[src/rtl/serial_peer_port.sv]
// serial_peer_port: far-end responder rebuilding words from the master's tx link and shifting words back on its rx link
// Optional SERIAL_PEER_GLITCH_FILTER_EN adds a 3-sample majority filter after the synchronisers.
module serial_peer_port #(
  parameter int DATA_WIDTH_BASE = 5,
  parameter int SYNC_STAGES = 2
) (
  input  logic clk,
  input  logic rst,
  input  logic sck_in,
  input  logic sdi,
  input  logic latch_in,
  output logic [2**DATA_WIDTH_BASE-1:0] rx_data,
  output logic rx_valid,
  output logic frame_err,
  input  logic sck_rd,
  output logic sdo,
  input  logic [2**DATA_WIDTH_BASE-1:0] tx_data,
  input  logic tx_load,
  output logic tx_ready,
  output logic tx_done,
  output logic tx_underrun
);
  localparam int W = 2**DATA_WIDTH_BASE;
  localparam int CW = DATA_WIDTH_BASE + 1;
  typedef enum logic [1:0] {IDLE, ARMED, SHIFT} state_t;
  state_t state, state_n;
  logic [SYNC_STAGES-1:0][3:0] sy;
  logic [3:0] cur, sync_q, sync_qq, rise, fall;
  logic [W-1:0] rx_sh, rx_sh_n, tx_sh;
  logic [CW-1:0] rx_cnt, rx_cnt_n, tx_cnt;
  logic done_n, under_n, last_rise;
  // lane order: 0 sck_in, 1 sdi, 2 latch_in, 3 sck_rd
  always_ff @(posedge clk)
    if (!rst) begin
      sy <= '0;
      sync_q <= '0;
      sync_qq <= '0;
    end else begin
      sy <= {sy[SYNC_STAGES-2:0], sck_rd, latch_in, sdi, sck_in};
      sync_q <= cur;
      sync_qq <= sync_q;
    end
`ifdef SERIAL_PEER_GLITCH_FILTER_EN
  logic [3:0] f0, f1, f2;
  always_ff @(posedge clk)
    if (!rst) begin
      f0 <= '0;
      f1 <= '0;
      f2 <= '0;
    end else begin
      f0 <= sy[SYNC_STAGES-1];
      f1 <= f0;
      f2 <= f1;
    end
  assign cur = (f0 & f1) | (f0 & f2) | (f1 & f2);
`else
  assign cur = sy[SYNC_STAGES-1];
`endif
  assign rise = sync_q & ~sync_qq;
  assign fall = ~sync_q & sync_qq;
  // a same-cycle sck rise is folded in before the latch is judged
  assign rx_sh_n = rise[0] ? {rx_sh[W-2:0], sync_q[1]} : rx_sh;
  assign rx_cnt_n = (rise[0] && rx_cnt != CW'(W + 1)) ? rx_cnt + 1'b1 : rx_cnt;
  always_ff @(posedge clk)
    if (!rst) begin
      rx_data <= '0;
      rx_sh <= '0;
      rx_cnt <= '0;
      rx_valid <= 1'b0;
      frame_err <= 1'b0;
    end else begin
      rx_sh <= rx_sh_n;
      rx_cnt <= rise[2] ? '0 : rx_cnt_n;
      rx_valid <= rise[2] && rx_cnt_n == CW'(W);
      frame_err <= rise[2] && rx_cnt_n != CW'(W);
      if (rise[2] && rx_cnt_n == CW'(W)) rx_data <= rx_sh_n;
    end
  assign tx_ready = state == IDLE;
  assign last_rise = state == SHIFT && rise[3] && tx_cnt == CW'(W - 1);
  always_comb begin
    state_n = state;
    done_n = 1'b0;
    under_n = 1'b0;
    state_n = (state == IDLE && tx_load) ? ARMED :
              (state == ARMED && rise[3]) ? SHIFT :
              last_rise ? IDLE : state;
    done_n = last_rise;
    under_n = state == IDLE && rise[3];
  end
  always_ff @(posedge clk)
    if (!rst) begin
      state <= IDLE;
      tx_sh <= '0;
      tx_cnt <= '0;
      sdo <= 1'b0;
      tx_done <= 1'b0;
      tx_underrun <= 1'b0;
    end else begin
      state <= state_n;
      tx_done <= done_n;
      tx_underrun <= under_n;
      if (state == IDLE && tx_load) begin
        tx_sh <= tx_data;
        sdo <= tx_data[W-1];
        tx_cnt <= '0;
      end else if (state == IDLE && rise[3]) sdo <= 1'b0;
      if (state != IDLE && rise[3]) tx_cnt <= tx_cnt + 1'b1;
      // sdo always mirrors tx_sh MSB, so a fall exposes the next bit
      if (state == SHIFT && fall[3]) begin
        tx_sh <= tx_sh << 1;
        sdo <= tx_sh[W-2];
      end
    end
endmodule

[config.mk]
export PLATFORM = asap7
export DESIGN_NAME = serial_peer_port
export DESIGN_NICKNAME = d
export VERILOG_FILES = /design/src/rtl/serial_peer_port.sv
export SDC_FILE = /design/constraint.sdc
export NUM_CORES = 1
export LEC_CHECK = 0
export ABC_AREA = 1
export BUFFER_PORTS_ARGS = -buffer_cell BUFx2_ASAP7_75t_R
export CORE_ASPECT_RATIO = 0.8
export CORE_MARGIN = 0.5
export CORE_UTILIZATION = 53
export CORNER = BC
export DETAILED_ROUTE_END_ITERATION = 6
export GPL_TIMING_DRIVEN = 0
export PLACE_DENSITY = 0.82
export SLEW_MARGIN = 20
export SYNTH_ARGS = -nofsm -noshare
export SYNTH_HDL_FRONTEND = slang
export SYNTH_SLANG_ARGS = --single-unit
[constraint.sdc]
# times in ps, capacitances in fF
create_clock -name clk -period 230 [get_ports clk]
set_input_delay 11.5 -clock clk [delete_from_list [all_inputs] [get_ports clk]]
set_output_delay 11.5 -clock clk [all_outputs]
set_load 2 [all_outputs]
### Yosys cells after proc, flatten, opt, wreduce, memory -nomap -nowiden

Index checks and enable logic that the tools add are counted.

* flip-flop bits (word level): 130
* input port bits: 39
* output and inout bits: 38
* word-level logic and storage cells: 62

* add/subtract/negate cells: 2
* equal/unequal tests: 6
* muxes and demuxes: 12
* bitwise operators: 5
* reduce and logical (&&, ||, !) cells: 20

Operator list (count)
* two-way mux 31 bit: 2
* two-way mux 32 bit: 1
* two-way mux 6 bit: 3
* adder 6 x 1 -> 6 bit, second input constant: 2
* != test 6 bit, second input constant: 2
* logical AND 1 bit: 10
* AND 4 bit: 2
* inverter 4 bit: 2
* nonzero test 2 bit: 4
* equality test 6 x 5 -> 1 bit, second input constant: 1
* equality test 6 bit, second input constant: 1
* nonzero test 3 bit: 2
* OR reduction 2 bit: 3
* two-way mux 1 bit: 4
* two-way mux 2 bit: 2
* equality test 2 x 1 -> 1 bit, second input constant: 1
* equality test 2 bit, second input constant: 1
* zero test 2 bit: 1
* inverter 1 bit: 1

### Longest topological paths before layout

Gate-level depths: netlist of the first run.

* depth after elaboration: 7
* mapped depth: 12
* depth with buffers taken out: 10

### Worst setup path before layout of the first run

Ideal clock, no wire load.

* path type: register to register
* start: register sync_q[0]
* end: register rx_data[10]
* setup time: 11.6 ps
* data arrival time: 222.8 ps
* data required time: 218.4 ps
* setup slack: -4.5 ps
* cell stages (with the launch flop): 10
* path buffers: 1
* period minus slack after synthesis: 234.5 ps
* cells stage by stage: DFFHQNx1 > INVx2 > NAND2x2 > AOI21x1 > XOR2x2 > NAND3x1 > NOR2x2 > BUFx12f > NAND3x1 > AOI21x1

* word-level cells in the longest chain between the ends: 5
* elaborated cells on any way between the ends: 6
* those cells by class: eq/ne: 1; mux: 2; bitwise: 1; reduce/logical: 2

RTL lines
* from (decl): RTL line 28 `logic [3:0] cur, sync_q, sync_qq, rise, fall;`
* from (signal assigned): RTL line 40 `sync_q <= cur;`
* AND 4 bit *: RTL line 59 `assign rise = sync_q & ~sync_qq;`
* logical AND 1 bit: RTL line 63 `assign rx_cnt_n = (rise[0] && rx_cnt != CW'(W + 1)) ? rx_cnt + 1'b1 : rx_cnt;`
* two-way mux 6 bit: RTL line 63
* equality test 6 bit: RTL line 76 `if (rise[2] && rx_cnt_n == CW'(W)) rx_data <= rx_sh_n;`
* logical AND 1 bit: RTL line 76
* to (signal assigned): RTL line 76
* to (decl): RTL line 12 `output logic [2**DATA_WIDTH_BASE-1:0] rx_data,`

Every way passes the cells marked *; elsewhere a longest branch is shown, timed or not.
A chain may end at the register's enable or synchronous reset.

### Final worst setup path of the first run

* start: register sync_qq[0]
* end: register rx_data[16]

* word-level cells in the longest chain between the ends: 6
* elaborated cells on any way between the ends: 7
* those cells by class: eq/ne: 1; mux: 2; bitwise: 2; reduce/logical: 2

RTL lines
* from (decl): RTL line 28
* from (signal assigned): RTL line 41 `sync_qq <= sync_q;`
* inverter 4 bit *: RTL line 59
* AND 4 bit *: RTL line 59
* logical AND 1 bit: RTL line 63
* two-way mux 6 bit: RTL line 63
* equality test 6 bit: RTL line 76
* logical AND 1 bit: RTL line 76

Marked as above.

==> results of run 1 <==
[cell type report]
type	count	area, um2
clock inverter	6	0.569
clock buffer	26	5.77
fill	748	53.9
sequential	129	37.6
inverter	128	5.64
multi-input combinational	398	44.4
tap	86	2.51
buffer	51	4.77
timing repair buffer	169	13.5
[power groups by stage]
stage	Sequential (W)	Combinational, W	Clock [W]
2_1_floorplan	0.000904	0.000127	0
3_3_place_gp	0.000905	0.000153	0
3_5_place_dp	0.000905	0.000155	0
4_1_cts	0.000880	0.000179	0.00111
5_1_grt	0.000879	0.000194	0.00114
6_report	0.000879	0.000187	0.00110
[per-stage QoR]
step,hold WS (ps),cell area [um2],setup TNS (ps)
4_1_cts,0.172,112,0
6_report,1.03,115,-12.6
2_1_floorplan,13.7,91.4,-77.1
5_1_grt,0.128,115,-283
3_3_place_gp,25.3,99.4,-593
3_5_place_dp,25.3,99.4,-675
[registers in the layout (all words and copies together), names as in the netlist]
name and flops:
sync_q 4, sy 4, tx_underrun 1, sdo 1, cur 4, tx_cnt 6, rx_cnt 6, state 2
frame_err 1, rx_sh 32, tx_done 1, rx_valid 1, sync_qq 3, tx_sh 31, rx_data 32
[cell families after synthesis]
kind of cell	after synthesis	synth area share, %
buf+inv	179	11.4
simple gates	174	20.5
compound gates	220	25.8
xor+xnor	4	0.710
flops	129	41.6
[cell usage after synthesis]
cell | n | area, um2
DFFHQNx1_ASAP7_75t_R | 129 | 37.6
NOR3x1_ASAP7_75t_R | 3 | 0.481
NAND2x2_ASAP7_75t_R | 2 | 0.292
INVx1_ASAP7_75t_R | 125 | 5.47
INVx2_ASAP7_75t_R | 3 | 0.175
NOR2x1_ASAP7_75t_R | 63 | 5.51
NAND3x1_ASAP7_75t_R | 35 | 5.61
AOI221x1_ASAP7_75t_R | 1 | 0.204
AND3x1_ASAP7_75t_R | 5 | 0.437
AOI21x1_ASAP7_75t_R | 39 | 4.55
BUFx4f_ASAP7_75t_R | 2 | 0.233
BUFx6f_ASAP7_75t_R | 3 | 0.437
OAI21x1_ASAP7_75t_R | 40 | 4.67
OA22x2_ASAP7_75t_R | 1 | 0.146
OR2x2_ASAP7_75t_R | 1 | 0.0875
BUFx12f_ASAP7_75t_R | 3 | 0.787
AND3x4_ASAP7_75t_R | 1 | 0.204
NOR2x2_ASAP7_75t_R | 3 | 0.437
AND4x1_ASAP7_75t_R | 3 | 0.306
AO32x1_ASAP7_75t_R | 31 | 3.62
BUFx2_ASAP7_75t_R | 40 | 2.92
AOI211x1_ASAP7_75t_R | 1 | 0.175
AND2x2_ASAP7_75t_R | 38 | 3.32
BUFx4_ASAP7_75t_R | 1 | 0.102
BUFx3_ASAP7_75t_R | 2 | 0.175
AO21x1_ASAP7_75t_R | 69 | 6.04
OAI22x1_ASAP7_75t_R | 1 | 0.146
OR4x1_ASAP7_75t_R | 1 | 0.102
OR5x1_ASAP7_75t_R | 1 | 0.117
OA211x2_ASAP7_75t_R | 3 | 0.350
XOR2x2_ASAP7_75t_R | 4 | 0.642
OA21x2_ASAP7_75t_R | 34 | 3.47
NAND2x1_ASAP7_75t_R | 18 | 1.57
[layer usage]
metal / routed length [um] / GRT usage (%)
M7: 0 / 0
M6: 1 / 0
M5: 43 / 2.85
M4: 131 / 2.96
M3: 857 / 20.8
M2: 643 / 23.2
[critical path, delay by kind of cell, from the launching register on]
kind / cells / cell delay (ps)
AO/OA/AOI/OAI: 3 / 49
flip-flops: 1 / 34
AND/OR/NAND/NOR: 5 / 67
buffers and inverters: 4 / 63
[worst max path at each step]
stage                     from     endpoint  slack [ps]
global placement     sync_q[0]    frame_err         -22
global route        sync_qq[0]  rx_data[20]         -12
detailed placement   sync_q[0]    frame_err         -25
floorplan            sync_q[0]    frame_err          -3
finish              sync_qq[0]  rx_data[16]          -2
CTS                 sync_qq[0]  rx_data[26]         0.4
[what timing repair did]
action                                  CTS  global route
pin swaps                                 4            24
cloned                                    3             0
gates resized for setup                  12            10
setup buffers                            14            18
endpoints found under the setup margin   33            33
endpoints found under the hold margin    44             6
hold buffers                             53             6
==> results by group, run 1 <==
Status
  • Result of the run: complete, but fails checks
  • Violated checks: setup timing

Place
  • Number of placed cells counting well taps: 867
  • HPWL Detailed: 1090 um
  • Last weighted congestion value of the routability-driven placer: 0.547
  • Dpl ws: -25.2 ps
  • Number of port buffers: 75

Pwr
  • Switching Fraction: 22.2%
  • Ratio of total power to cell area: 18,900 nW/um2
  • Power Total: 0.00217 W
  • Peak supply drop: 0.00899 V
  • Combinational share of power: roughly 8.6%
  • Leakage: 78.2 nW
  • Sequential cell fraction of total power: between 40% and 50%
  • Reported net switching power: 0.000482 W
  • Internal: 0.00169 W
  • Clock group share of total power: 50.9%

GRT
  • Aggregate global routing overflow: 0
  • Pin count of the biggest net entering global routing: 17
  • Vias in the first global route: just over 6,000
  • Wire length of the first global-routing pass: around 2700 um
  • Total GRT Usage: between 10% and 20%

Setup path
  • Cells along the critical path: BUFx3, INVx1, NOR2x1, NAND2x1, NOR3x1, OAI21x1, OAI21x1, NOR2x2, BUFx6f, BUFx12f, NAND3x1, AOI21x1
  • Endpoint of the lowest-slack register-to-register path: rx_data[16]
  • Setup slack of the most critical reg-to-reg path: -2 ps
  • WP data arrival: 281 ps
  • Number of cells traversed by the worst register-to-register path: 12
  • Type of the worst setup path: flip-flop to flip-flop
  • Startpoint of the most critical register-to-register path: sync_qq[0]
  • Required time at the worst-slack endpoint: approximately 280 ps
  • Nature of the critical path startpoint: flip-flop
  • Most used cell, CP: OAI21x1_ASAP7_75t_R
  • Critical path peak fanout: 5
  • Master of the slowest instance on the critical path: DFFHQNx1_ASAP7_75t_R
  • CP peak stage delay: 34 ps
  • CP Capture Type: flip-flop

Floorplanning
  • Die span in x: 15.6 um
  • Io pins: 77
  • Area of the die: approximately 200 um2
  • Die outline height: 12.7 um
  • Initial core utilization: 53.6%
  • Floorplan Core Area: 169 um2
  • Std cell rows: 43

Clock network
  • Source-to-sink clock delay at the later pin of the worst-skew pair: 62 ps
  • Number of buffers on the longest clock path: 2
  • TritonCTS clock tree: done
  • Clock buffers created by TritonCTS: 17
  • Cell at the root of the clock tree: BUFx4_ASAP7_75t_R
  • CTS sink count: between 100 and 150
  • Max H-tree Level: 4
  • Clk slew on worst S/H paths: 13 ps

Synthesis
  • Synth Register Bits: 129
  • Warnings, synthesis: 1
  • Syn_nets: 745
  • Netlist area before placement: 90.4 um2
  • Fraction of the yosys area taken by sequential cells: 41.6%
  • Distinct cell type count after synthesis: 33
  • Mean instance size in the synthesized netlist: ~0.13 um2
  • Syn Inst Count: 706

Routing
  • Final Routed Wirelength: 1680 um
  • 1st-pass router iterations: 4
  • Vias/cell: 6.60
  • Residual DRC count: 0
  • Routed via count: 6,558
  • Detail-routed net length per standard cell: ~1.7 um
  • Initial drt markers: 104
  • Final antenna-violating net count: 0

Cells and area
  • Antenna fix cells: 0
  • Commonest non-fill, non-tap cell in the layout: BUFx2_ASAP7_75t_R
  • Most used cells in the layout excluding fill and tap cells: BUFx2_ASAP7_75t_R (175), DFFHQNx1_ASAP7_75t_R (127), INVx1_ASAP7_75t_R (125)
  • Fraction of layout instances using a drive strength above 1: 39.7%
  • Final net count: 933
  • Cell Count, Final, Fillers Out: 993
  • Final core utilization: 68.0%
  • Layout area overhead: 26.9%

Min path
  • Startpoint of the worst hold path: tx_data[10]
  • Class of the worst hold path: input port to flip-flop
  • Number of cells traversed by the worst hold path: 5
  • Worst Hold End: tx_sh[10]

Timing
  • Count of pins over their slew limit: 0
  • Setup-failing EPs final: 18
  • Share of the clock period used by the worst path: 101%
  • Final Worst Setup Slack: -1.72 ps
  • Worst slew pin tran: 72.4 ps
  • Fin crit period: ~230 ps
  • Max_slew headroom: 77.4%
  • Final Hold Violating Endpoints: 0
  • Skew final: 3.75 ps
  • Maximum clock rate: between 4000 and 5000 MHz
  • Setup repair after global routing missed its margin: yes

Run
  • Reported max-cap violation count: 0
No activity file was read; power rests on OpenSTA's default activity.
==> run 2, diff against run 1 <==
CORE_UTILIZATION = 50   (was 53)
PLACE_DENSITY = 0.78   (was 0.82)
==> run 2 against run 1 <==
Worst setup slack got worse by 1.4 ps. Wire length decreased by 0.78%. Highest routed layer is now M5. Count of clock-buffer cells in the layout rose by 2. Register-to-register slack barely moved. Sequential power hardly changed. Critical path type unchanged. Global-route usage is 0.27 points lower. Combinational power increased by 3%. The run still ends with setup timing unresolved. Non-clock buffer count rose by 14. Critical path depth stayed put.
==> results by group, run 2 (synthesis gave the netlist of run 1 again) <==
Clock network
  • Max H-tree Level: 4 (unchanged)
  • Source-to-sink clock delay at the later pin of the worst-skew pair: 63 ps (about the same)
  • Cell at the root of the clock tree: BUFx4_ASAP7_75t_R
  • Clock buffers created by TritonCTS: 17 (unchanged)
  • TritonCTS clock tree: done
  • Number of buffers on the longest clock path: 2 (unchanged)
  • Clk slew on worst S/H paths: 11 ps (-2 ps)
  • CTS sink count: 129 (unchanged)

Setup path
  • Setup slack of the most critical reg-to-reg path: -3 ps (about the same)
  • Worst setup path start: rx_cnt[1]
  • Required time at the worst-slack endpoint: 278 ps (about the same)
  • Startpoint of the most critical register-to-register path: rx_cnt[1]
  • CP Capture Type: flip-flop
  • Most used cell, CP: BUFx6f_ASAP7_75t_R
  • Nature of the critical path startpoint: flip-flop
  • Type of the worst setup path: flip-flop to flip-flop
  • Endpoint of the lowest-slack register-to-register path: rx_data[18]
  • Cells along the critical path: BUFx6f, NAND2x2, NOR2x1, AOI21x1, BUFx6f, XOR2x2, NAND3x1, NOR2x2, BUFx6f, BUFx12f, NAND3x2, AOI21x1
  • Critical path peak fanout: 5 (unchanged)
  • Master of the slowest instance on the critical path: DFFHQNx1_ASAP7_75t_R
  • Number of cells traversed by the worst register-to-register path: 12 (unchanged)
  • WP data arrival: 281 ps (about the same)
  • CP peak stage delay: 37 ps (+3 ps)

Timing
  • Maximum clock rate: 4290 MHz (-0.59%)
  • Count of pins over their slew limit: 0 (unchanged)
  • Worst slew pin tran: 70.7 ps (-1.75 ps)
  • Setup-failing EPs final: 17 (-1)
  • Final hold slack: 1.58 ps (+0.547 ps)
  • Skew final: 3.91 ps (+0.158 ps)
  • Max_slew headroom: 77.9% (+0.55 points)
  • Final Hold Violating Endpoints: 0 (unchanged)
  • Setup repair after global routing missed its margin: yes
  • Fin crit period: 233 ps (+1.37 ps)
  • Share of the clock period used by the worst path: 101% (+0.60 points)
  • Final Worst Setup Slack: -3.09 ps (-1.37 ps)
  • Total Neg Setup Slack: -17.5 ps (-4.91 ps)

Pwr
  • Combinational share of power: 8.2% (-0.4 points)
  • Leakage: 78.7 nW (+0.60%)
  • Power Total: 0.00235 W (+8.3%)
  • Ratio of total power to cell area: 20,200 nW/um2 (+6.8%)
  • Clock group share of total power: 54.4% (+3.5 points)
  • Internal: 0.00187 W (+11%)
  • Sequential cell fraction of total power: 37.4% (-3.1 points)
  • Reported net switching power: 0.000480 W (-0.34%)
  • Peak supply drop: 0.00877 V (-2.5%)
  • Switching Fraction: 20.4% (-1.8 points)

Floorplanning
  • Area of the die: 209 um2 (+5.6%)
  • Io pins: 77 (unchanged)
  • Initial core utilization: 50.9% (-2.7 points)
  • Die span in x: 16.0 um (+2.8%)
  • Std cell rows: 44 (+2.3%)
  • Die outline height: 13.0 um (+2.7%)
  • Floorplan Core Area: 178 um2 (+5.4%)

Routing
  • Final antenna-violating net count: 0 (unchanged)
  • Final Routed Wirelength: 1660 um (-0.78%)
  • Routed via count: 6,666 (+1.6%)
  • 1st-pass router iterations: 4 (unchanged)
  • Vias/cell: 6.61 (+0.13%)
  • Detail-routed net length per standard cell: 1.65 um (-2.3%)
  • M2 wire length: 636 um (-1.1%)
  • Residual DRC count: 0 (unchanged)
  • Initial drt markers: 163 (+57%)
  • Total M4 wirelength after detailed routing: 150 um (+15%)
  • Routed wl M3: 824 um (-3.9%)

Cells and area
  • Antenna fix cells: 0 (unchanged)
  • Area occupied by multi-input gates: 44.0 um2 (-0.89%)
  • Sequential cell area: 37.6 um2 (unchanged)
  • Cell Count, Final, Fillers Out: 1,008 (+1.5%)
  • Final net count: 947 (+1.5%)
  • Commonest non-fill, non-tap cell in the layout: BUFx2_ASAP7_75t_R
  • Fraction of layout instances using a drive strength above 1: 40.2% (+0.53 points)
  • Layout filler cell count: 786 (+5.1%)
  • Largest regs: rx_data (32), rx_sh (32), tx_sh (31)
  • Layout area overhead: 28.8%
  • Most used cells in the layout excluding fill and tap cells: BUFx2_ASAP7_75t_R (194), DFFHQNx1_ASAP7_75t_R (127), INVx1_ASAP7_75t_R (125)

Min path
  • Number of cells traversed by the worst hold path: 4 (-1)
  • Startpoint of the worst hold path: rst
  • Worst Hold End: rx_valid
  • Class of the worst hold path: input port to flip-flop

Place
  • Dpl ws: -25.6 ps (-0.431 ps)
  • Number of port buffers: 75 (unchanged)
  • HPWL Detailed: 1100 um (+1.1%)
  • Last weighted congestion value of the routability-driven placer: 0.555 (+1.5%)
  • Number of placed cells counting well taps: 869 (+0.23%)

GRT
  • Pin count of the biggest net entering global routing: 17 (unchanged)
  • Wire length of the first global-routing pass: 2700 um (+0.97%)
  • Aggregate global routing overflow: 0 (unchanged)
  • Total GRT Usage: 9.95% (-0.27 points)
  • Vias in the first global route: 6,260 (+0.97%)

Status
  • Result of the run: complete, but fails checks
  • Violated checks: setup timing

Run
  • Reported max-cap violation count: 0 (unchanged)
## run 2: cell types whose count changed in the layout (fill, tap and decap cells not counted), sizes merged
| cell | delta |
|---|---|
| INV | -4 |
| BUF | +16 |
| CKINVDC | +1 |
## run 2: repair_timing
item | in CTS | in global routing
setup buffers | 22 | 5
endpoints found under the hold margin | 44 | 21
cloned | 3 | 0
pin swaps | 9 | 13
endpoints found under the setup margin | 33 | 33
hold buffers | 58 | 21
resized for setup | 14 | 2
## run 2: area by class of cell
type                            count  area share (%)
Buffer                             51            4.05
Clock buffer                       28            6.13
Clock inverter                      3           0.426
Inverter                          128            4.85
Multi-Input combinational cell    398            37.8
Sequential cell                   129            32.3
Tap cell                           88            2.20
Timing Repair Buffer              183            12.2
## run 2: per-stage QoR
step / cell area (um2) / util [%]
after CTS: 114 / 64.3
after detailed placement: 99.5 / 56.0
after global routing: 116 / 65.5
after global placement: 99.5 / 56.0
final: 116 / 65.5
after floorplan: 91.4 / -
## run 2: worst max-delay path: cells and delay by family (launching register included)
kind / cells / cell delay (ps)
AOI/OAI and AO/OA: 2 / 25
xor gates and xnor gates: 1 / 28
buffers and inverters: 4 / 72
DFF: 1 / 37
and+or+nand+nor: 5 / 50
## run 2: worst max-delay path by stage
stage	to	slack, ps
global route	rx_data[18]	-10
detailed placement	frame_err	-26
global placement	frame_err	-23
finish	rx_data[18]	-3
CTS	rx_data[30]	1
floorplan	frame_err	-3
## run 2: power by group through the flow
stage                     Clock [W]  Sequential, W  Combinational, W
after floorplan                   0       0.000904          0.000127
after global placement            0       0.000905          0.000153
after detailed placement          0       0.000905          0.000155
after CTS                   0.00129       0.000880          0.000181
after global routing        0.00132       0.000880          0.000200
final                       0.00128       0.000879          0.000193
## run 2: per-layer routing
layer | GRT usage, % | share of wire, %
M2 | 22.2 | 38
M3 | 19.9 | 50
M4 | 3.10 | 9.0
M5 | 3.31 | 3.1
M6 | 0 | 0
M7 | 0 | 0
==> run 3, diff against run 2 <==
CORE_ASPECT_RATIO = not set   (was 0.8)
PLACE_DENSITY = 0.75   (was 0.78)
SKIP_LAST_GASP = 1   (was not set)
clock period = 298 ps   (was 230 ps; I/O delays follow)
==> run 3 against run 2 <==
Clock skew shrank 0.30 ps. Global-route usage shrank 0.72 points. The flow now finishes without violations. Sequential cell count is the same. Critical endpoint is now rx_data[25]. Highest routed layer unchanged. Register-to-register slack gained 39 ps. Sequential share of layout area grew 2.6 points. Worst setup slack gained 39 ps.
==> results by group, run 3 (synthesis gave the netlist of run 1 again) <==
Floorplanning
  • Initial core utilization: 51.0% (+0.15 points)
  • Area of the die: 209 um2 (about the same)
  • Die outline height: 14.4 um (+11%)
  • Die span in x: 14.4 um (-9.9%)
  • Floorplan Core Area: 177 um2 (-0.30%)
  • Io pins: 77 (unchanged)
  • Std cell rows: 49 (+11%)

Timing
  • Max_slew headroom: 82.5% (+4.6 points)
  • Fin crit period: 262 ps (+29.4 ps)
  • Total Neg Setup Slack: 0 ps (+17.5 ps)
  • Final hold slack: 3.85 ps (+2.27 ps)
  • Maximum clock rate: 3810 MHz (-11%)
  • Count of pins over their slew limit: 0 (unchanged)
  • Setup-failing EPs final: 0 (-17)
  • Final Hold Violating Endpoints: 0 (unchanged)
  • Share of the clock period used by the worst path: 88.1% (-13 points)
  • Setup repair after global routing missed its margin: no
  • Worst slew pin tran: 55.9 ps (-14.8 ps)
  • Skew final: 3.61 ps (-0.305 ps)

Setup path
  • Master of the slowest instance on the critical path: DFFHQNx1_ASAP7_75t_R
  • Critical path peak fanout: 10 (+5)
  • CP Capture Type: flip-flop
  • CP peak stage delay: 48 ps (+11 ps)
  • Startpoint of the most critical register-to-register path: sync_q[0]
  • Number of cells traversed by the worst register-to-register path: 11 (-1)
  • Nature of the critical path startpoint: flip-flop
  • Cells along the critical path: INVx2, NAND2x2, AOI21x1, NAND2x1, OAI21x1, INVx2, NOR2x2, NAND2x2, BUFx6f, OAI21x1, AOI21x1
  • Setup slack of the most critical reg-to-reg path: 36 ps (+39 ps)
  • Worst setup path start: sync_q[0]
  • Endpoint of the lowest-slack register-to-register path: rx_data[25]
  • Type of the worst setup path: flip-flop to flip-flop
  • Required time at the worst-slack endpoint: 347 ps (+68 ps)
  • WP data arrival: 311 ps (+30 ps)

Cells and area
  • Sequential cell area: 37.6 um2 (about the same)
  • Most used cells in the layout excluding fill and tap cells: BUFx2_ASAP7_75t_R (173), DFFHQNx1_ASAP7_75t_R (129), INVx1_ASAP7_75t_R (125)
  • Commonest non-fill, non-tap cell in the layout: BUFx2_ASAP7_75t_R
  • Final core utilization: 60.8% (-4.7 points)
  • Area occupied by multi-input gates: 42.5 um2 (-3.4%)
  • Fraction of layout instances using a drive strength above 1: 34.6% (-5.6 points)
  • Layout area overhead: 19.2%
  • Final net count: 893 (-5.7%)
  • Largest regs: rx_data (32), rx_sh (32), tx_sh (31)
  • Layout filler cell count: 884 (+12%)
  • Antenna fix cells: 0 (unchanged)

Clock network
  • TritonCTS clock tree: done
  • Source-to-sink clock delay at the later pin of the worst-skew pair: 61 ps (about the same)
  • Cell at the root of the clock tree: BUFx4_ASAP7_75t_R
  • Post-CTS Setup Inserts: 0 (-100%)
  • Clock buffers created by TritonCTS: 17 (unchanged)
  • Number of buffers on the longest clock path: 2 (unchanged)
  • Max H-tree Level: 4 (unchanged)
  • CTS sink count: 129 (unchanged)
  • Clk slew on worst S/H paths: 10 ps (about the same)

Min path
  • Number of cells traversed by the worst hold path: 3 (-1)
  • Startpoint of the worst hold path: rst
  • Class of the worst hold path: input port to flip-flop
  • Worst Hold End: tx_cnt[2]

Pwr
  • Peak supply drop: 0.00459 V (-48%)
  • Ratio of total power to cell area: 14,100 nW/um2 (-30%)
  • Leakage: 69.1 nW (-12%)
  • Power Total: 0.00152 W (-35%)

Routing
  • Vias/cell: 6.45 (-2.5%)
  • Initial drt markers: 104 (-36%)
  • 1st-pass router iterations: 4 (unchanged)
  • Routed via count: 6,205 (-6.9%)
  • Residual DRC count: 0 (unchanged)
  • Final antenna-violating net count: 0 (unchanged)
  • Detail-routed net length per standard cell: 1.57 um (-4.6%)
  • Final Routed Wirelength: 1520 um (-9.0%)

GRT
  • Total GRT Usage: 9.24% (-0.72 points)
  • Pin count of the biggest net entering global routing: 17 (unchanged)
  • Aggregate global routing overflow: 0 (unchanged)
  • Vias in the first global route: 6,110 (-2.4%)
  • Wire length of the first global-routing pass: 2560 um (-5.1%)

Place
  • Number of port buffers: 75 (unchanged)
  • HPWL Detailed: 1120 um (+2.1%)
  • Last weighted congestion value of the routability-driven placer: 0.543 (-2.1%)

Run
  • Reported max-cap violation count: 0 (unchanged)

Status
  • Result of the run: finished, final reports clean
## run 3: routing by layer
layer  global-route usage, %  wire length, um  vias to the layer above
M1                         -                -                     2588
M2                      20.0              595                     3294
M3                      19.4              783                      262
M4                      2.61               97                       61
M5                      2.97               39                        0
M6                         0                0                        0
M7                         0                0                        -
## run 3: timing repair
action | 4_1_cts | 5_1_grt
hold buffers | 54 | 0
endpoints found under the hold margin | 40 | 0
gates resized for setup | 0 | 0
## run 3: worst max path at each step
stage | end | slack (ps) | depth (start not counted)
CTS | rx_data[25] | 36 | 11
global placement | frame_err | 39 | 10
finish | rx_data[25] | 36 | 11
detailed placement | frame_err | 37 | 10
global route | rx_data[25] | 24 | 11
floorplan | rx_data[10] | 64 | 9
## run 3: report_power, final
group | internal [W] | switching (W) | total (W) | leakage (nW)
combinational | 0.0000666 | 0.0000695 | 0.000136 | 43.3
sequential | 0.000673 | 0.00000615 | 0.000680 | 21.2
clock | 0.000451 | 0.000254 | 0.000705 | 4.69
total | 0.00119 | 0.000330 | 0.00152 | 69.1
## run 3: cell type report
cell class	count	area share, %
multi-input cells	398	39.4
flip-flops and latches	129	34.9
repair buffers	129	8.73
inverters	128	5.24
clock buffers	27	4.56
plain buffers	51	4.32
well taps	98	2.65
clock inverters	2	0.162
## run 3: through the flow
| stage | setup WS (ps) | cells | cell area [um2] |
|---|---|---|---|
| after global routing | 23.7 | 962 | 108 |
| after global placement | 39.2 | 879 | 98.7 |
| after floorplan | 63.5 | 706 | 90.4 |
| after detailed placement | 36.8 | 879 | 98.7 |
| after CTS | 35.6 | 962 | 108 |
| final | 35.5 | 962 | 108 |
## run 3: worst max-delay path, delay by kind of cell (launching register included)
| kind | cells | cell delay [ps] |
|---|---|---|
| flops | 1 | 48 |
| compound gates | 4 | 68 |
| buf+inv | 3 | 50 |
| simple gates | 4 | 72 |
